--- config.mk ---
export PLATFORM = asap7
export DESIGN_NAME = bist_sched
export DESIGN_NICKNAME = d
export VERILOG_FILES = /design/src/rtl/bist_pkg.sv /design/src/rtl/bist_rr_arb.sv /design/src/rtl/bist_sched.sv
export SDC_FILE = /design/constraint.sdc
export NUM_CORES = 1
export LEC_CHECK = 0
export BUFFER_PORTS_ARGS = -buffer_cell BUFx2_ASAP7_75t_R
export CAP_MARGIN = 20
export CORE_MARGIN = 2.5
export CORE_UTILIZATION = 30
export CORNER = WC
export CTS_BUF_LIST = BUFx4_ASAP7_75t_R
export CTS_CLUSTER_DIAMETER = 30
export DETAILED_ROUTE_END_ITERATION = 12
export HOLD_SLACK_MARGIN = 2.0
export PLACE_DENSITY = 0.58
export SYNTH_ARGS = -nofsm -noshare
export SYNTH_HDL_FRONTEND = slang
export SYNTH_SLANG_ARGS = --single-unit
--- constraint.sdc ---
# times in ps, capacitances in fF
create_clock -name clk -period 430 [get_ports clk]
set_input_delay 107.5 -clock clk [delete_from_list [all_inputs] [get_ports clk]]
set_output_delay 107.5 -clock clk [all_outputs]
set_load 1 [all_outputs]
--- src/rtl/bist_pkg.sv ---
// Shared types and constants for the BIST scheduler slice: FSM state encoding,
// requester mode encodings and the engine's step/counter geometry.
package bist_pkg;

    typedef enum logic [2:0] {
        IDLE,
        START,
        WAIT,
        SETTLE,
        REPORT
    } sched_state_e;

    // Mode 1x (bit 1 set) means pattern 0 followed by pattern 1.
    localparam logic [1:0] MODE_PAT0 = 2'b00;
    localparam logic [1:0] MODE_PAT1 = 2'b01;

    localparam int BIST_N_STEPS = 17;
    localparam int BIST_CNT_W   = 5;

endpackage

--- src/rtl/bist_rr_arb.sv ---
// Two-way round-robin arbiter: one-hot grant, pointer remembers the last
// requester served and only moves when a grant is actually taken.
module bist_rr_arb (
    input  logic       clk,
    input  logic       rst_n,
    input  logic [1:0] i_req,
    input  logic       i_advance,
    output logic [1:0] o_gnt
);

    logic r_last;

    // On a tie the requester that was not served last wins.
    always_comb begin
        o_gnt = i_req;
        if (i_req == 2'b11) begin
            o_gnt = r_last ? 2'b01 : 2'b10;
        end
    end

    // Reset value 1 makes requester 0 the first winner of a tie.
    always_ff @(posedge clk or negedge rst_n) begin
        if (!rst_n) begin
            r_last <= 1'b1;
        end else if (i_advance) begin
            r_last <= o_gnt[1];
        end
    end

endmodule

--- src/rtl/bist_sched.sv ---
// Shares the BIST engine between the TAP (req 0) and power-on self-test (req 1).
// Optional WAIT watchdog enabled by defining BIST_SCHED_TIMEOUT_EN.
module bist_sched
    import bist_pkg::*;
#(
    parameter int N_STEPS     = BIST_N_STEPS,
    parameter int CNT_W       = BIST_CNT_W,
    parameter int TIMEOUT_CYC = 64
) (
    input  logic             clk,
    input  logic             rst_n,
    input  logic [1:0]       req_i,
    input  logic [1:0]       mode0_i,
    input  logic [1:0]       mode1_i,
    output logic [1:0]       gnt_o,
    output logic [1:0]       done_o,
    output logic             busy_o,
    output logic             pass_o,
    output logic [1:0]       result_o,
    output logic             timeout_o,
    output logic             bist_start_o,
    output logic             bist_pattern_o,
    input  logic             bist_success_i,
    input  logic [CNT_W-1:0] bist_duration_i
);

    sched_state_e r_state;
    sched_state_e w_next;

    logic       r_id;
    logic       r_both;
    logic       r_pat;
    logic [1:0] r_result;
    logic [1:0] r_exec;
    logic       r_pass;
    logic       r_timeout;

    logic [1:0] w_arbReq;
    logic [1:0] w_gnt;
    logic       w_grant;
    logic [1:0] w_mode;
    logic [1:0] w_resNext;
    logic [1:0] w_execNext;

`ifdef BIST_SCHED_TIMEOUT_EN
    localparam int TO_W = $clog2(TIMEOUT_CYC + 1);
    logic [TO_W-1:0] r_waitCnt;
    logic [TO_W-1:0] w_waitInc;
    assign w_waitInc = r_waitCnt + 1'b1;
`endif

    // Requests are only offered to the arbiter while idle and out of reset,
    // so a grant can never appear during a run or while rst_n is low.
    assign w_arbReq = (r_state == IDLE) ? (req_i & {2{rst_n}}) : 2'b00;
    assign w_grant  = |w_gnt;
    assign w_mode   = w_gnt[1] ? mode1_i : mode0_i;

    bist_rr_arb u_arb (
        .clk       (clk),
        .rst_n     (rst_n),
        .i_req     (w_arbReq),
        .i_advance (w_grant),
        .o_gnt     (w_gnt)
    );

    always_comb begin
        w_resNext         = r_result;
        w_execNext        = r_exec;
        w_resNext[r_pat]  = bist_success_i;
        w_execNext[r_pat] = 1'b1;
    end

    always_comb begin
        w_next       = r_state;
        bist_start_o = 1'b0;
        done_o       = 2'b00;
        case (r_state)
            IDLE:   if (w_grant) w_next = START;
            START: begin
                bist_start_o = 1'b1;
                w_next       = WAIT;
            end
            WAIT: begin
                if (bist_duration_i == CNT_W'(N_STEPS)) w_next = SETTLE;
`ifdef BIST_SCHED_TIMEOUT_EN
                else if (w_waitInc == TO_W'(TIMEOUT_CYC)) w_next = REPORT;
`endif
            end
            SETTLE: w_next = (r_both && !r_pat) ? START : REPORT;
            REPORT: begin
                done_o = r_id ? 2'b10 : 2'b01;
                w_next = IDLE;
            end
            default: w_next = IDLE;
        endcase
    end

    always_ff @(posedge clk or negedge rst_n) begin
        if (!rst_n) begin
            r_state <= IDLE;
        end else begin
            r_state <= w_next;
        end
    end

    // Run context: latched at grant, results folded in at each SETTLE.
    always_ff @(posedge clk or negedge rst_n) begin
        if (!rst_n) begin
            r_id      <= 1'b0;
            r_both    <= 1'b0;
            r_pat     <= 1'b0;
            r_result  <= 2'b00;
            r_exec    <= 2'b00;
            r_pass    <= 1'b0;
            r_timeout <= 1'b0;
        end else if (w_grant) begin
            r_id      <= w_gnt[1];
            r_both    <= w_mode[1];
            r_pat     <= (w_mode == MODE_PAT1);
            r_result  <= 2'b00;
            r_exec    <= 2'b00;
            r_pass    <= 1'b0;
            r_timeout <= 1'b0;
        end else if (r_state == SETTLE) begin
            r_result <= w_resNext;
            r_exec   <= w_execNext;
            if (w_next == REPORT) begin
                r_pass <= &(w_resNext | ~w_execNext);
            end else begin
                r_pat <= 1'b1;
            end
        end
`ifdef BIST_SCHED_TIMEOUT_EN
        else if (r_state == WAIT && w_next == REPORT) begin
            r_timeout <= 1'b1;
            r_pass    <= 1'b0;
        end
`endif
    end

`ifdef BIST_SCHED_TIMEOUT_EN
    // Counts completed WAIT cycles; held at zero outside WAIT.
    always_ff @(posedge clk or negedge rst_n) begin
        if (!rst_n) begin
            r_waitCnt <= '0;
        end else if (r_state == WAIT) begin
            r_waitCnt <= w_waitInc;
        end else begin
            r_waitCnt <= '0;
        end
    end
    assign timeout_o = r_timeout;
`else
    assign timeout_o = 1'b0;
`endif

    assign gnt_o          = w_gnt;
    assign busy_o         = (r_state != IDLE) || w_grant;
    assign pass_o         = r_pass;
    assign result_o       = r_result;
    assign bist_pattern_o = r_pat;

endmodule

--- asap7_excerpts/config.mk ---
# Excerpt of asap7/config.mk
# A value set with ?= is a default, which the design's own settings replace.
export DONT_USE_CELLS          = *x1p*_ASAP7* *xp*_ASAP7*
export DONT_USE_CELLS          += SDF* ICG*
export IO_PLACER_H             ?= M4
export IO_PLACER_V             ?= M5
export MIN_ROUTING_LAYER       ?= M2
export MIN_CLK_ROUTING_LAYER   ?= M4
export MAX_ROUTING_LAYER       ?= M7
--- asap7_excerpts/tech.lef ---
# Excerpt of asap7/lef/asap7_tech_1x_201209.lef
LAYER M1
  TYPE ROUTING ;
  DIRECTION VERTICAL ;
  PITCH 0.036 ;
  WIDTH 0.018 ;
END M1
LAYER M2
  TYPE ROUTING ;
  DIRECTION HORIZONTAL ;
  WIDTH 0.018 ;
  PITCH 0.045 0.036 ;
END M2
LAYER M3
  TYPE ROUTING ;
  DIRECTION VERTICAL ;
  PITCH 0.036 ;
  WIDTH 0.018 ;
END M3
LAYER M4
  TYPE ROUTING ;
  DIRECTION HORIZONTAL ;
  PITCH 0.048 ;
  WIDTH 0.024 ;
END M4
LAYER M5
  TYPE ROUTING ;
  DIRECTION VERTICAL ;
  PITCH 0.048 ;
  WIDTH 0.024 ;
END M5
LAYER M6
  TYPE ROUTING ;
  DIRECTION HORIZONTAL ;
  PITCH 0.064 ;
  WIDTH 0.032 ;
END M6
LAYER M7
  TYPE ROUTING ;
  DIRECTION VERTICAL ;
  PITCH 0.064 ;
  WIDTH 0.032 ;
  TYPE ROUTING ;
  DIRECTION VERTICAL ;
END M7
# Excerpt of asap7/lef/asap7sc7p5t_28_R_1x_220121a.lef
SITE asap7sc7p5t
  CLASS CORE ;
  SIZE 0.054 BY 0.270 ;
END asap7sc7p5t
--- asap7_excerpts/setRC.tcl ---
# Excerpt of asap7/setRC.tcl
# Resistance in kohm and capacitance in fF, per um of wire. Final timing uses extracted values instead.
set_layer_rc -layer M2 -resistance 4.62311E-02 -capacitance 1.84542E-01
set_layer_rc -layer M3 -resistance 3.63251E-02 -capacitance 1.53955E-01
set_layer_rc -layer M4 -resistance 2.03083E-02 -capacitance 1.89434E-01
set_layer_rc -layer M5 -resistance 1.93005E-02 -capacitance 1.71593E-01
set_layer_rc -layer M6 -resistance 1.18619E-02 -capacitance 1.76146E-01
set_layer_rc -layer M7 -resistance 1.25311E-02 -capacitance 1.47030E-01
set_wire_rc -signal -resistance 3.23151E-02 -capacitance 1.73323E-01
set_wire_rc -clock -resistance 5.13971E-02 -capacitance 1.44549E-01
--- asap7_excerpts/cells.lib ---
/* Parts of the Liberty data used for synthesis and timing (excerpt, values as in the source). It
   holds, for a selection of cell families, the type with the most instances after synthesis of the
   first run. Some cells of the worst setup path after layout of the first run are included. Delay
   tables are given for some arcs of that path. The other tables are samples, cut to their first
   index points. All files have the units and conditions of the first. Other cells, attributes and
   tables are omitted. */
/* asap7/lib/NLDM/asap7sc7p5t_INVBUF_RVT_SS_nldm_220122.lib.gz */
library (asap7sc7p5t_INVBUF_RVT_SS_nldm_211120) {
  delay_model : table_lookup;
  capacitive_load_unit (1,ff);
  leakage_power_unit : "1pW";
  time_unit : "1ps";
  voltage_unit : "1V";
  nom_temperature : 100;
  nom_voltage : 0.63;
  operating_conditions (PVT_0P63V_100C) {
    process : 1;
    temperature : 100;
    voltage : 0.63;
  }
  lu_table_template (delay_template_7x7_x1) {
    variable_1 : input_net_transition;
    variable_2 : total_output_net_capacitance;
  }
  cell (INVx1_ASAP7_75t_R) {
    area : 0.04374;
    leakage_power () {
      value : 707.158;
    }
    pin (Y) {
      direction : output;
      function : "!A";
    }
    pin (A) {
      direction : input;
      capacitance : 0.578766;
      rise_capacitance : 0.578766;
      fall_capacitance : 0.578112;
    }
  }
  cell (INVx2_ASAP7_75t_R) {
    area : 0.05832;
    pin (Y) {
      direction : output;
      function : "!A";
      timing () {
        related_pin : "A";
        timing_sense : negative_unate;
        timing_type : combinational;
        cell_rise (delay_template_7x7_x1) {
          index_1 ("5, 10, 20, 40, 80, 160, 320");
          index_2 ("1.44, 2.88, 5.76, 11.52, 23.04, 46.08, 92.16");
          values ( \
            "9.24584, 13.9292, 23.2217, 41.7422, 78.5059, 152.194, 299.513", \
            "10.9434, 15.7006, 24.985, 43.476, 80.2601, 153.899, 301.223", \
            "14.43, 19.3887, 28.6687, 47.0249, 83.9176, 157.628, 304.745", \
            "19.1038, 26.0429, 36.1645, 54.5015, 91.3986, 164.954, 312.827", \
            "25.2373, 34.8508, 49.1032, 69.9361, 106.631, 179.957, 326.987", \
            "33.0349, 46.119, 65.9546, 95.3076, 137.415, 210.504, 357.275", \
            "42.7588, 60.8245, 88.3944, 128.872, 187.182, 271.311, 419" \
          );
        }
      }
    }
    pin (A) {
      direction : input;
      capacitance : 1.10936;
      rise_capacitance : 1.10936;
      fall_capacitance : 1.10765;
    }
  }
}
/* asap7/lib/NLDM/asap7sc7p5t_OA_RVT_SS_nldm_211120.lib.gz */
library (asap7sc7p5t_OA_RVT_SS_nldm_211120) {
  cell (OA211x2_ASAP7_75t_R) {
    area : 0.11664;
    leakage_power () {
      value : 2244.72;
    }
    pin (Y) {
      direction : output;
      function : "(A1 * B * C) + (A2 * B * C)";
    }
    pin (A1) {
      direction : input;
      capacitance : 0.452518;
      rise_capacitance : 0.450054;
      fall_capacitance : 0.452518;
    }
    pin (A2) {
      direction : input;
      capacitance : 0.481403;
      rise_capacitance : 0.481403;
      fall_capacitance : 0.480953;
    }
    pin (B) {
      direction : input;
      capacitance : 0.364942;
      rise_capacitance : 0.364942;
      fall_capacitance : 0.359935;
    }
    pin (C) {
      direction : input;
      capacitance : 0.375156;
      rise_capacitance : 0.375156;
      fall_capacitance : 0.368269;
    }
  }
}
/* asap7/lib/NLDM/asap7sc7p5t_SEQ_RVT_SS_nldm_220123.lib */
library (asap7sc7p5t_SEQ_RVT_SS_nldm_220123) {
  lu_table_template (delay_template_7x7) {
    variable_1 : input_net_transition;
    variable_2 : total_output_net_capacitance;
  }
  power_lut_template (passive_power_template_7x1) {
    variable_1 : input_transition_time;
  }
  cell (DFFASRHQNx1_ASAP7_75t_R) {
    area : 0.37908;
    leakage_power () {
      value : 4004.39;
    }
    pin (QN) {
      direction : output;
      function : "IQN";
      timing () {
        related_pin : "CLK";
        timing_sense : non_unate;
        timing_type : rising_edge;
        cell_rise (delay_template_7x7) {
          index_1 ("5, 10, 20, 40, 80, 160, 320");
          index_2 ("0.72, 1.44, 2.88, 5.76, 11.52, 23.04, 46.08");
          values ( \
            "75.4111, 83.5419, 97.0244, 119.339, 158.132, 232.379, 380.235", \
            "77.2531, 85.3986, 98.8772, 121.191, 159.987, 234.236, 382.081", \
            "80.9714, 89.1247, 102.605, 124.919, 163.711, 237.961, 385.814", \
            "87.9139, 96.0466, 109.524, 131.846, 170.7, 245.036, 392.446", \
            "98.813, 106.946, 120.426, 142.748, 181.592, 255.913, 403.476", \
            "114.235, 122.371, 135.837, 158.144, 196.988, 271.286, 418.959", \
            "135.732, 143.872, 157.338, 179.663, 218.5, 292.651, 440.443" \
          );
        }
      }
    }
    pin (CLK) {
      direction : input;
      capacitance : 0.433982;
      rise_capacitance : 0.433982;
      fall_capacitance : 0.433396;
      internal_power () {
        when : "(!D * !RESETN * !SETN * !QN)";
        rise_power (passive_power_template_7x1) {
          index_1 ("5, 10");
          values ( \
            "0.212268, 0.210696" \
          );
        }
      }
    }
    pin (D) {
      direction : input;
      capacitance : 0.527811;
      rise_capacitance : 0.527811;
      fall_capacitance : 0.521693;
    }
    pin (RESETN) {
      direction : input;
      capacitance : 0.704025;
      rise_capacitance : 0.704025;
      fall_capacitance : 0.701066;
    }
    pin (SETN) {
      direction : input;
      capacitance : 1.02641;
      rise_capacitance : 1.02641;
      fall_capacitance : 1.0259;
    }
    ff (IQN,IQNN) {
      clear : "!SETN";
      clocked_on : "CLK";
      next_state : "!D";
      preset : "!RESETN";
    }
  }
}
/* asap7/lib/NLDM/asap7sc7p5t_SIMPLE_RVT_SS_nldm_211120.lib.gz */
library (asap7sc7p5t_SIMPLE_RVT_SS_nldm_211120) {
  lu_table_template (delay_template_7x7_x1) {
    variable_1 : input_net_transition;
    variable_2 : total_output_net_capacitance;
  }
  power_lut_template (power_template_7x7_x1) {
    variable_1 : input_transition_time;
    variable_2 : total_output_net_capacitance;
  }
  cell (AND5x2_ASAP7_75t_R) {
    area : 0.2916;
    pin (Y) {
      direction : output;
      function : "(A * B * C * D * E)";
      timing () {
        related_pin : "B";
        timing_sense : positive_unate;
        timing_type : combinational;
        cell_rise (delay_template_7x7_x1) {
          index_1 ("5, 10, 20, 40, 80, 160, 320");
          index_2 ("5.76, 11.52, 23.04, 46.08, 92.16, 184.32, 368.64");
          values ( \
            "66.8531, 87.5369, 125.527, 199.631, 347.278, 642.273, 1232.22", \
            "68.1837, 88.8698, 126.856, 200.968, 348.613, 643.634, 1233.55", \
            "70.7819, 91.4716, 129.459, 203.575, 351.216, 646.211, 1236.16", \
            "75.5357, 96.221, 134.218, 208.335, 355.982, 651.099, 1240.94", \
            "84.422, 105.183, 143.259, 217.389, 365.022, 660.058, 1249.97", \
            "97.1697, 118.382, 157.014, 231.316, 378.957, 674.028, 1263.89", \
            "114.325, 135.856, 174.471, 249.473, 397.547, 692.63, 1282.48" \
          );
        }
      }
    }
    pin (A) {
      direction : input;
      capacitance : 0.930814;
      rise_capacitance : 0.92823;
      fall_capacitance : 0.930814;
    }
    pin (B) {
      direction : input;
      capacitance : 0.885103;
      rise_capacitance : 0.885103;
      fall_capacitance : 0.854227;
    }
    pin (C) {
      direction : input;
      capacitance : 0.912315;
      rise_capacitance : 0.912315;
      fall_capacitance : 0.880803;
    }
    pin (D) {
      direction : input;
      capacitance : 0.881985;
      rise_capacitance : 0.881985;
      fall_capacitance : 0.84316;
    }
    pin (E) {
      direction : input;
      capacitance : 0.86807;
      rise_capacitance : 0.86807;
      fall_capacitance : 0.830195;
    }
  }
  cell (NAND2x1_ASAP7_75t_R) {
    area : 0.08748;
    leakage_power () {
      value : 1019.9;
    }
    pin (Y) {
      direction : output;
      function : "(!A) + (!B)";
      internal_power () {
        related_pin : "B";
        rise_power (power_template_7x7_x1) {
          index_1 ("5, 10");
          index_2 ("0.72, 1.44, 2.88");
          values ( \
            "0.154834, 0.159677, 0.1632", \
            "0.148475, 0.154539, 0.158739" \
          );
        }
      }
    }
    pin (A) {
      direction : input;
      capacitance : 0.924899;
      rise_capacitance : 0.924899;
      fall_capacitance : 0.89242;
    }
    pin (B) {
      direction : input;
      capacitance : 0.924444;
      rise_capacitance : 0.924352;
      fall_capacitance : 0.924444;
    }
  }
}
After elaboration in Yosys (flattened, before gate mapping)
Cells that the tools add are included.
{"block": "word_totals", "out_inout_bits": 11, "inputBits": 14, "word_cells": 59, "ff_bits": 12}
{"block": "classes", "n_mux": 24, "n_reduce_logical": 12, "eq_ne": 9, "n_bitwise": 4, "magnitude_cmp": 2}
{"op": "2-to-1 mux 2 bit", "n": 10}
{"op": "one-hot mux 3 bit (4 select lines)", "n": 1}
{"op": "2-to-1 mux 3 bit", "n": 3}
{"op": "2-to-1 mux 1 bit", "n": 8}
{"op": "equality test 3 x 2 -> 1 bit (second input constant)", "n": 2}
{"op": "equality test 3 bit (second input constant)", "n": 2}
{"op": "AND reduction 2 bit", "n": 3}
{"op": "equality test 5 bit (second input constant)", "n": 1}
{"op": "OR 2 bit", "n": 2}
{"op": "nonzero test 2 bit", "n": 2}
{"op": "equality test 3 x 1 -> 1 bit (second input constant)", "n": 1}
{"op": "logical NOT 3 bit", "n": 1}
{"op": "nonzero test 3 bit", "n": 1}
{"op": "bitwise AND 2 bit", "n": 1}
{"op": "bitwise mux 2 bit", "n": 1}
{"op": "equality test 2 x 1 -> 1 bit (second input constant)", "n": 1}
{"op": "equality test 2 bit (second input constant)", "n": 1}
{"op": "logical AND 1 bit", "n": 2}
{"op": "less-than comparator 1 x 2 -> 1 bit (second input constant)", "n": 1}
{"op": "!= test 2 bit (second input constant)", "n": 1}
{"op": "NOT 2 bit", "n": 1}
{"op": "OR reduction 2 bit", "n": 1}
{"op": "demux 1 bit (select 1 bit)", "n": 1}
{"op": ">= comparator 1 bit (second input constant)", "n": 1}
{"op": "2 further kinds", "n": 2}

Longest topological paths before layout
Gate-level depths: netlist of the first run.
{"block": "logic_depth", "ltp_word": 11, "ltp_mapped": 6, "depth_no_buf": 4}

Hierarchy
From an unflattened synthesis of the first run, not the netlist that was laid out.
{"block": "hier_totals", "hier_cells": 77, "area_unflattened_um2": 9.958}
{"mod": "bist_sched", "area_per_inst_um2": 9.069, "cells_per_inst": 70, "instances": 1, "seq_area_each_um2": 4.170}
{"mod": "bist_rr_arb", "area_per_inst_um2": 0.889, "cells_per_inst": 7, "instances": 1, "seq_area_each_um2": 0.379}

Worst setup path before layout of the first run
Ideal clock, no wire load.
{"block": "synth_path", "path_kind": "register to output", "from": "register r_state[0]", "to": "output port busy_o", "path_buffers": 0, "setup_slack_ps": 66.8, "path_stages_with_launch": 4, "arrival_time_ps": 255.6, "required_ps": 322.5, "path_cell_list": "DFFASRHQNx1 AND3x4 NAND2x1 NAND2x1"}
{"block": "synth_via", "elab_chain_len": 6, "word_cells_on_any_way": 7, "cone_classes": "1 x eq/ne; 2 x mux; 4 x reduce/logical"}
{"item": "start, declared", "line_no": "bist_sched.sv:27", "text": "sched_state_e r_state;"}
{"item": "start signal, assigned", "line_no": "bist_sched.sv:102", "text": "r_state <= w_next;"}
{"item": "logical NOT 3 bit", "line_no": "bist_sched.sv:54", "text": "assign w_arbReq = (r_state == IDLE) ? (req_i & {2{rst_n}}) : 2'b00;"}
{"item": "2-to-1 mux 2 bit", "line_no": "bist_sched.sv:54"}
{"item": "equality test 2 bit", "line_no": "bist_rr_arb.sv:16", "text": "if (i_req == 2'b11) begin"}
{"item": "2-to-1 mux 2 bit", "line_no": "bist_rr_arb.sv:16"}
{"item": "OR reduction 2 bit", "line_no": "bist_sched.sv:55", "text": "assign w_grant = |w_gnt;"}
{"item": "logical OR 1 bit *", "line_no": "bist_sched.sv:158", "text": "assign busy_o = (r_state != IDLE) || w_grant;"}
{"item": "end, declared", "line_no": "bist_sched.sv:17", "text": "output logic busy_o,"}
Every way passes the cells marked *; elsewhere a longest branch is shown, timed or not.

Final worst setup path of the first run
{"block": "layout_path", "from": "register r_state[2]", "to": "output port gnt_o[1]"}
{"block": "layout_via", "elab_chain_len": 4}
{"item": "logical NOT 3 bit *", "line_no": "bist_sched.sv:54"}
{"item": "2-to-1 mux 2 bit *", "line_no": "bist_sched.sv:54"}
{"item": "equality test 2 bit", "line_no": "bist_rr_arb.sv:16"}
{"item": "2-to-1 mux 2 bit *", "line_no": "bist_rr_arb.sv:16"}
{"item": "end, declared", "line_no": "bist_sched.sv:15", "text": "output logic [1:0] gnt_o,"}
Marked as above.

Cells and area after synthesis of the first run, for the excerpt's cell types
{"cell_type": "INVx1", "n": 13, "total_area_um2": 0.569}
{"cell_type": "DFFASRHQNx1", "n": 12, "total_area_um2": 4.549}
{"cell_type": "NAND2x1", "n": 8, "total_area_um2": 0.700}
{"cell_type": "OA211x2", "n": 4, "total_area_um2": 0.467}
{"cell_type": "INVx2", "n": 2, "total_area_um2": 0.117}
{"cell_type": "AND5x2", "n": 1, "total_area_um2": 0.292}
{"cell_type": "other types (19)", "n": 37, "total_area_um2": 3.820}
{"cell_type": "all cells", "n": 77, "total_area_um2": 10.512}

Cell delays on the worst setup path of the routed design of the first run
With extracted wires. A load is pins plus wire; the timer also models wire resistance, so a delay can differ from the table's value at that load.
{"block": "layout_path_start", "path_kind": "register to output", "launch_clk_at_ps": 67.7}
{"cell_type": "DFFASRHQNx1", "pins": "CLK to QN", "edge_in_out": "rise to rise", "input_wire_delay_ps": 0.0, "input_transition_ps": 22.7, "load_cap_fF": 0.63, "arc_delay_ps": 80.9}
{"cell_type": "BUFx3", "pins": "A to Y", "edge_in_out": "rise to rise", "input_wire_delay_ps": 0.0, "input_transition_ps": 27.8, "load_cap_fF": 5.45, "arc_delay_ps": 39.0}
{"cell_type": "AND5x2", "pins": "B to Y", "edge_in_out": "rise to rise", "input_wire_delay_ps": 1.1, "input_transition_ps": 33.4, "load_cap_fF": 1.84, "arc_delay_ps": 59.9}
{"cell_type": "OAI21x1", "pins": "B to Y", "edge_in_out": "rise to fall", "input_wire_delay_ps": 0.1, "input_transition_ps": 28.6, "load_cap_fF": 1.74, "arc_delay_ps": 23.6}
{"cell_type": "INVx2", "pins": "A to Y", "edge_in_out": "fall to rise", "input_wire_delay_ps": 0.1, "input_transition_ps": 32.5, "load_cap_fF": 1.29, "arc_delay_ps": 16.7}
{"cell_type": "BUFx3", "pins": "A to Y", "edge_in_out": "rise to rise", "input_wire_delay_ps": 0.1, "input_transition_ps": 18.6, "load_cap_fF": 1.19, "arc_delay_ps": 25.9}
{"block": "layout_capture", "arrival_time_ps": 315.3, "required_ps": 322.5, "setup_slack_ps": 7.2}

==> flow_summary.yaml, run 1 <==
status:
  status: "completed"
clock_network:
  postCtsHoldBufs: 0
  cts.sink_count: 12
  cts_buffer_depth: 2
  clkLatencyLatePin_ps: 68
  clk_pin_slew_ps: 23
  cts-buffers-inserted: 3
  clock_tree.root_cell: "BUFx4"
  htree_num_levels: 1
  cts_tree: "built"
timing:
  setup_violations: 0
  skew_ps: 2.141
  period_needed_ps: 422.8
  slew_violations: 0
  fmax_mhz: 2365
  hold_viol: 0
  post-route-period-util_pct: 98.33
  max-slew-margin-rel_pct: 76.18
  rsz0062_at_grt: "true"
  worstMarginPinSlew_ps: 76.24
cells_and_area:
  stdcell_area_um2: 14.68
  drive_gt1_share_pct: 45.00
  layout.nets: 136
  regArea_um2: 4.549
  area_delta_synth_final_pct: 39.67
  fillers: 185
  insertedDiodeCount: 0
  multi_input_area_um2: 4.768
synthesis:
  synthCells: 77
  netlist_area_um2: 10.51
  ys_seq_area_share_pct: 43.27
  ys_ff_latch: 12
  synth.avg_cell_area_um2: 0.1365
  synth_cell_types: 25
  yosysWarningCount: 1
pwr:
  cellLeakagePower_nw: 138.9
  peakVddDrop_mv: 6.499
  p_total_uw: 152.7
  swShare_pct: 36.47
  p_comb_share_pct: 54.6
  clkPwrFrac_pct: 11.4
  powerDensity_nw_per_um2: 10400
  p_int_uw: 96.83
  p_switching_uw: 55.68
  power_frac_seq_pct: 34.0
setup_path:
  required_ps: 323
  timing.critical_path.mode_cell: "BUFx3"
  path_delay_family: "buffers and inverters"
  worst-path-buf-inv: 3
  end_kind: "output pin"
  arrival_ps: 315
  start_kind: "register"
  crit_path_max_incr_delay_ps: 81
  crit_type: "reg -> out"
  crit_path_top_delay_cell: "DFFASRHQNx1"
  cp_max_fo: 6
  crit_chain: "BUFx3 > AND5x2 > OAI21x1 > INVx2 > BUFx3"
place:
  placed_cell_area_um2: 13.78
  io_buffers: 23
  hpwlAfterDp_um: 221.9
  gp_congestion: 0.4442
die:
  die-area_um2: 119.2
  io_pins: 25
  rows: 21
  start_util_pct: 31.79
  die_x_um: 10.92
  die_y_um: 10.92
  fp.coreArea_um2: 33.07
global_routing:
  grt_max_degree: 9
  grtUsageTotal_pct: 2.618
  grt_pass1_wl_um: 395
  grt.overflow.total: 0
  grt_pass1_vias: 789
route:
  route.vias.total: 859
  routed_wl_um: 257
  drt_iter0_drc: 15
  wl_m4_um: 19
  drc: 0
  wl_m2_um: 100
  m3_length_um: 115
  routed_via_density: 5.302
  ant_nets: 0
  firstDrtPassIters: 2
  detail_route.wl_per_cell_um: 1.586
job:
  maxCapViolations: 0
min_path:
  hp-class: "in -> async"
## metrics by stage
stage	cells	setup TNS [ps]	setup WS (ps)	util [%]	hold WS (ps)
after floorplan	88	0	66.85	-	64.66
after global placement	153	0	41.09	41.67	83.71
after detailed placement	153	0	35.47	41.67	85.93
after CTS	160	-23.55	-7.799	43.83	72.53
after global routing	162	-2.208	-2.208	44.40	74.18
final	162	0	7.194	44.40	71.42
## sequential cells by signal (all words and copies together) (netlist names)
name,count
r_exec,2
result_o,2
r_both,1
bist_pattern_o,1
pass_o,1
r_id,1
u_arb.r_last,1
r_state,3
## worst paths after layout
| path | slack (ps) | depth (start not counted) | from | to |
|---|---|---|---|---|
| hold reg to reg | 85 | 1 | r_exec[0] | r_exec[0] |
| min in group clk | 85 | 1 | r_exec[0] | r_exec[0] |
| max in group asynchronous | 317 | 2 | rst_n | u_arb.r_last |
| setup / recovery | 7 | 5 | r_state[2] | gnt_o[1] |
| setup reg to reg | 73 | 5 | r_state[0] | result_o[1] |
| hold / removal | 71 | 2 | rst_n | r_state[1] |
## Yosys cell counts
library cell | instances | share of area (%)
INVx2 | 2 | 1.1
AND3x4 | 1 | 1.9
OA211x2 | 4 | 4.4
BUFx3 | 3 | 2.5
OAI21x1 | 3 | 3.3
BUFx2 | 1 | 0.69
AND4x1 | 3 | 2.9
OR4x1 | 4 | 3.9
AO221x2 | 1 | 1.5
XOR2x2 | 1 | 1.5
DFFASRHQNx1 | 12 | 43
AO32x1 | 1 | 1.1
OA21x2 | 2 | 1.9
INVx1 | 13 | 5.4
AND5x2 | 1 | 2.8
TIELOx1 | 1 | 0.42
NAND2x1 | 8 | 6.7
AO21x1 | 3 | 2.5
TIEHIx1 | 1 | 0.42
AND3x1 | 4 | 3.3
AO221x1 | 1 | 1.4
AND2x2 | 2 | 1.7
AOI21x1 | 2 | 2.2
OR3x1 | 2 | 1.7
BUFx6f | 1 | 1.4
## cell usage in the layout, fill, tap and decap left out, drive strengths merged
master and count:
BUF 37, INV 15, DFFASRHQN 12, TIEHI 12, NAND2 8, AND3 5, OR4 4, OA211 4
AND4 3, OAI21 3, AO21 3, OA21 2, AND2 2, AOI21 2, OR3 2, AO221 2
AND5 1, XOR2 1, AO32 1, TIELO 1
## final cells by class
cell class / count / area share (%)
Clock buffer: 3 / 2.085
Inverter: 15 / 4.866
Multi-Input combinational cell: 43 / 32.47
Sequential cell: 12 / 30.98
Tap cell: 42 / 8.342
Tie cell: 13 / 3.873
Timing Repair Buffer: 34 / 17.38
## power groups by stage
stage	Clock [mW]	Combinational [mW]	Sequential [mW]
floorplan	0	0.0635	0.0526
global placement	0	0.0760	0.0535
detailed placement	0	0.0763	0.0537
CTS	0.0177	0.0812	0.0532
global route	0.0186	0.0884	0.0529
finish	0.0174	0.0834	0.0519
## logic make-up (layout without fill, tap and decap cells)
kind of cell	count (synthesis)	after routing	synth area share (%)
xor gates and xnor gates	1	1	1.526
buffers and inverters	20	52	11.10
DFF	12	12	43.27
other	2	13	0.8322
and+or+nand+nor	25	25	24.83
AOI/OAI and AO/OA	17	17	18.45
## metal layers
layer / global-route usage (%) / share of wire, % / vias up
M7: 0 / 0 / -
M6: 0 / 0 / 0
M5: 1.319 / 8.2 / 0
M4: 1.595 / 7.4 / 16
M3: 4.571 / 45 / 48
M2: 5.444 / 39 / 462
M1: - / - / 333
## timing repair
item / 4_1_cts / 5_1_grt
gates cloned: 0 / 0
setup buffers: 4 / 2
pin swaps: 4 / 0
endpoints found under the setup margin: 6 / 6
endpoints found under the hold margin: 0 / 0
gates resized for setup: 5 / 2
(Power assumes the default switching activity.)
==> run 2, diff against run 1 <==
--- a/config.mk
+++ b/config.mk
@@ -5,7 +5,7 @@
 export SDC_FILE = /design/constraint.sdc
 export NUM_CORES = 1
 export LEC_CHECK = 0
-export BUFFER_PORTS_ARGS = -buffer_cell BUFx2_ASAP7_75t_R
+export BUFFER_PORTS_ARGS = -buffer_cell BUFx3_ASAP7_75t_R
 export CAP_MARGIN = 20
 export CORE_MARGIN = 2.5
 export CORE_UTILIZATION = 30
@@ -14,7 +14,7 @@
 export CTS_CLUSTER_DIAMETER = 30
 export DETAILED_ROUTE_END_ITERATION = 12
 export HOLD_SLACK_MARGIN = 2.0
-export PLACE_DENSITY = 0.58
+export PLACE_DENSITY = 0.62
 export SYNTH_ARGS = -nofsm -noshare
 export SYNTH_HDL_FRONTEND = slang
 export SYNTH_SLANG_ARGS = --single-unit
==> flow_summary.yaml, run 2 (synthesis gave the netlist of run 1 again) <==
cells_and_area:
  regArea_um2: 4.549
  mostFrequentLayoutCell: "BUFx3"
  area_delta_synth_final_pct: 41.61
  insertedDiodeCount: 0
  fin_util_pct: 45.02
  largest_register: "r_state"
  fillers: 174
  largest_register_ffs: 3
  mostFrequentLayoutCells: "BUFx3, DFFASRHQNx1, TIEHIx1"
  multi_input_area_um2: 4.768
  drive_gt1_share_pct: 44.54
  layout.nets: 134
place:
  io_buffers: 23
  gp_congestion: 0.4649
  hpwlAfterDp_um: 232.6
timing:
  rsz0062_at_grt: "true"
  worstMarginPinSlew_ps: 80.20
  max-slew-margin-rel_pct: 74.94
  post-route-period-util_pct: 99.23
  period_needed_ps: 426.7
  hold_viol: 0
  fmax_mhz: 2344
  skew_ps: 2.902
  setup_violations: 0
  timing.hold.ws_ps: 20.65
  slew_violations: 0
clock_network:
  cts_buffer_depth: 2
  postCtsHoldBufs: 0
  clkLatencyLatePin_ps: 70
  cts.sink_count: 12
  clk_pin_slew_ps: 26
  htree_num_levels: 1
  cts_tree: "built"
  clock_tree.root_cell: "BUFx4"
  cts-buffers-inserted: 3
setup_path:
  start_kind: "register"
  cp_max_fo: 6
  crit_type: "reg -> out"
  required_ps: 323
  arrival_ps: 319
  ff2ff_path_depth: 5
  end_kind: "output pin"
pwr:
  cellLeakagePower_nw: 149.0
  powerDensity_nw_per_um2: 10610
  peakVddDrop_mv: 7.357
  p_total_uw: 158.0
route:
  drt_iter0_drc: 7
  drc: 0
  routed_wl_um: 272
  firstDrtPassIters: 3
  route.vias.total: 845
  detail_route.wl_per_cell_um: 1.689
  routed_via_density: 5.248
  ant_nets: 0
die:
  die_y_um: 10.92
  fp.coreArea_um2: 33.07
  start_util_pct: 31.79
  die_x_um: 10.92
  rows: 21
  io_pins: 25
  die-area_um2: 119.2
global_routing:
  grtUsageTotal_pct: 2.767
  grt.overflow.total: 0
  grt_pass1_vias: 795
  grt_pass1_wl_um: 422
  grt_max_degree: 12
job:
  maxCapViolations: 0
status:
  status: "completed"
min_path:
  hp-class: "in -> async"
[run 2: cell count changes in the layout (fill, tap and decap cells not counted), sizes merged]
cell	change
INV	+1
BUF	-2
[run 2: power breakdown]
part | leakage [nW] | switching (mW) | internal, mW
Sequential | 26.6 | 0.0102 | 0.0420
Clock | 5.66 | 0.00901 | 0.0103
Combinational | 117 | 0.0390 | 0.0473
[run 2: worst max-delay path: stages (launching register included)]
cell	delay [ps]
DFFASRHQNx1	83
BUFx3	39
AND5x2	60
OAI21x1	24
INVx2	16
BUFx3	26
[run 2: path summary, 6_finish.rpt]
kind	start	to	slack, ps
hold reg to reg	r_exec[1]	r_exec[1]	83
min in group clk	mode1_i[1]	r_both	82
hold / removal	rst_n	u_arb.r_last	21
setup / recovery	r_state[2]	gnt_o[1]	3
setup reg to reg	r_state[1]	bist_pattern_o	74
max in group asynchronous	rst_n	bist_pattern_o	329
[run 2: timing repair]
action                     CTS  global route
setup endpoints to repair    6             6
setup buffers                3             2
hold endpoints to repair     0             0
pin swaps                    4             0
gates resized for setup      1             3
[run 2: metrics by stage]
step                std cells  setup TNS, ps  cell area (um^2)  setup slack [ps]
global route              161         -6.625             14.89            -5.376
finish                    161              0             14.89             3.310
CTS                       159         -30.55             14.68            -9.302
floorplan                  88              0             10.99             66.85
detailed placement        152              0             14.04             43.68
global placement          152              0             14.04             47.15
[run 2: per-layer routing]
layer | global-route usage [%] | vias to the layer above | wire length [um]
M2 | 5.623 | 440 | 97
M1 | - | 330 | -
M5 | 1.387 | 0 | 22
M6 | 0 | 0 | 0
M7 | 0 | - | 0
M3 | 4.847 | 56 | 124
M4 | 1.827 | 19 | 27
[run 2: final cells by class]
cell class	instances	area share, %
flip-flops and latches	12	30.56
clock inverters	1	0.3918
clock buffers	3	2.057
tie cells	13	3.820
inverters	15	4.799
well taps	42	8.227
repair buffers	32	18.12
multi-input cells	43	32.03
==> run 3, diff against run 2 <==
--- a/config.mk
+++ b/config.mk
@@ -13,8 +13,11 @@
 export CTS_BUF_LIST = BUFx4_ASAP7_75t_R
 export CTS_CLUSTER_DIAMETER = 30
 export DETAILED_ROUTE_END_ITERATION = 12
+export GPL_TIMING_DRIVEN = 0
 export HOLD_SLACK_MARGIN = 2.0
 export PLACE_DENSITY = 0.62
 export SYNTH_ARGS = -nofsm -noshare
 export SYNTH_HDL_FRONTEND = slang
+export SYNTH_HIERARCHICAL = 1
+export SYNTH_MINIMUM_KEEP_SIZE = 0
 export SYNTH_SLANG_ARGS = --single-unit
==> flow_summary.yaml, run 3 <==
status:
  status: "finished, violations left"
  violations: "negative setup slack"
die:
  fp.coreArea_um2: 30.62
  die-area_um2: 115.8
  start_util_pct: 32.52
  rows: 20
  die_y_um: 10.76
  die_x_um: 10.76
  io_pins: 25
setup_path:
  cp_max_fo: 3
  rr_endpoint: "r_both"
  end_kind: "output pin"
  r2r_slack_ps: -15
  required_ps: 323
  crit_type: "reg -> out"
  r2r-start: "r_state[2]"
  ff2ff_path_depth: 10
  arrival_ps: 384
  start_kind: "register"
timing:
  rsz0062_at_grt: "true"
  worstMarginPinSlew_ps: 69.75
  fmax_mhz: 2036
  period_needed_ps: 491.1
  skew_ps: 2.735
  setup_violations: 4
  final.setup.worst_slack_ps: -61.13
  hold_viol: 0
  max-slew-margin-rel_pct: 78.20
  post-route-period-util_pct: 114.2
  slew_violations: 0
pwr:
  power_frac_seq_pct: 31.9
  p_total_uw: 150.8
  p_int_uw: 95.64
  swShare_pct: 36.46
  powerDensity_nw_per_um2: 10060
  cellLeakagePower_nw: 172.7
  peakVddDrop_mv: 4.227
  clkPwrFrac_pct: 11.8
  p_comb_share_pct: 56.3
  p_switching_uw: 54.97
synthesis:
  synth_top_area_share_pct: 45.68
  yosysTopAreaCell: "DFFASRHQNx1"
  synthFlopType: "DFFASRHQNx1"
  synth_cell_types: 20
  async_flop_share_pct: 100.0
  netlist_area_um2: 9.958
  synth_common_cells: "DFFASRHQNx1, INVx1, AND3x1, NOR2x1, OA21x2"
  synth.most_common_cell: "DFFASRHQNx1"
  synth.avg_cell_area_um2: 0.1293
  synthCells: 77
  yosysWarningCount: 33
  ys_seq_area_share_pct: 45.68
  ys_ff_latch: 12
  ys_top_cells_by_area: "DFFASRHQNx1, AND3x1, OA21x2"
place:
  dp.cells: 150
  gp_congestion: 0.4545
  placed_cell_area_um2: 13.65
  io_buffers: 23
  hpwlAfterDp_um: 196
route:
  maxUsedRoutingLayer: "M5"
  route.vias.total: 855
  firstDrtPassIters: 2
  ant_nets: 0
  wl_m2_um: 78
  m3_length_um: 115
  routed_wl_um: 249
  detail_route.wl_per_cell_um: 1.500
  wl_m4_um: 30
  routed_via_density: 5.151
  drt_iter0_drc: 5
  drc: 0
cells_and_area:
  multi_input_area_um2: 4.564
  mostFrequentLayoutCells: "BUFx3, BUFx2, DFFASRHQNx1, TIEHIx1, INVx1"
  largest_register: "r_state"
  mostFrequentLayoutCell: "BUFx3"
  largest_register_ffs: 3
  final_cells: 166
  area_delta_synth_final_pct: 50.51
  drive_gt1_share_pct: 46.83
  fillers: 164
  insertedDiodeCount: 0
  regArea_um2: 4.549
  stdcell_area_um2: 14.99
  layout.nets: 142
clock_network:
  cts_buffer_depth: 2
  cts.sink_count: 12
  htree_num_levels: 1
  clkLatencyLatePin_ps: 68
  clock_tree.root_cell: "BUFx4"
  postCtsHoldBufs: 0
  cts_tree: "built"
  cts-buffers-inserted: 3
  clk_pin_slew_ps: 24
global_routing:
  grt_pass1_vias: 855
  grtUsageTotal_pct: 2.767
  grt_pass1_wl_um: 396
  grt.overflow.total: 0
  grt_max_degree: 15
job:
  maxCapViolations: 0
min_path:
  hp-class: "in -> async"
## run 3: cell types whose count changed in the layout (fill, tap and decap cells not counted), moves of 2 or more
cell and change:
OAI21x1 -3, NAND2x1 -4, OR4x1 -4, BUFx3 -2
OA21x2 +4, NOR2x1 +5, AND3x1 +3, INVx2 -2
AO21x1 +2, BUFx2 +6
## run 3: logic make-up (layout without fill, tap and decap cells)
family,after synthesis,count (layout),share of synthesized area [%]
and+or+nand+nor,26,26,23.43
AOI/OAI and AO/OA,20,20,21.67
buffers and inverters,16,55,7.906
DFF,12,12,45.68
other,3,13,1.318
## run 3: how the worst max path moves through the flow
| stage | startpoint | endpoint | slack, ps | depth (start not counted) |
|---|---|---|---|---|
| finish | r_state[2] | busy_o | -61 | 7 |
| global route | r_state[2] | busy_o | -76 | 7 |
| CTS | r_state[2] | busy_o | -60 | 7 |
| detailed placement | r_state[2] | busy_o | -49 | 7 |
| global placement | r_state[2] | busy_o | -46 | 7 |
| floorplan | r_state[2] | busy_o | 1 | 6 |
## run 3: worst max-delay path: stages (launching register included)
cell         delay (ps)
DFFASRHQNx1          92
AND3x2               52
AND3x1               43
INVx2                16
OA21x2               46
NOR2x2               21
NAND2x1              17
BUFx3                28
## run 3: area by class of cell
class / instances / share of cell area [%]
Tie cell: 13 / 3.794
Timing Repair Buffer: 36 / 20.23
Multi-Input combinational cell: 46 / 30.45
Buffer: 1 / 0.4864
Clock buffer: 3 / 2.043
Sequential cell: 12 / 30.35
Tap cell: 40 / 7.782
Inverter: 15 / 4.864
## run 3: layer usage
layer,track usage (%),up-vias
M7,0,-
M6,0,0
M5,2.188,0
M4,1.667,19
M3,5.508,50
M2,4.312,444
M1,-,342
## run 3: stage by stage
| stage | utilization, % | hold slack, ps | setup slack (ps) | TNS, ps |
|---|---|---|---|---|
| floorplan | - | 64.66 | 1.437 | 0 |
| global placement | 44.57 | 83.30 | -46.39 | -70.49 |
| CTS | 48.19 | 36.67 | -59.75 | -164.6 |
| global route | 48.95 | 34.11 | -76.06 | -248.9 |
| finish | 48.95 | 36.22 | -61.13 | -182.4 |
| detailed placement | 44.57 | 83.73 | -48.63 | -80.07 |
## run 3: repair_timing
action                                  4_1_cts  5_1_grt
gates resized for setup                       1        1
endpoints found under the setup margin        9        6
pin swaps                                     4        1
setup buffers                                10        4
hold endpoints to repair                      0        0
## run 3: power groups by stage
| stage | combinational, mW | sequential [mW] | clock (mW) |
|---|---|---|---|
| after global routing | 0.0901 | 0.0487 | 0.0191 |
| after detailed placement | 0.0711 | 0.0511 | 0 |
| after CTS | 0.0827 | 0.0480 | 0.0180 |
| final | 0.0850 | 0.0481 | 0.0178 |
| after floorplan | 0.0518 | 0.0496 | 0 |
| after global placement | 0.0707 | 0.0509 | 0 |
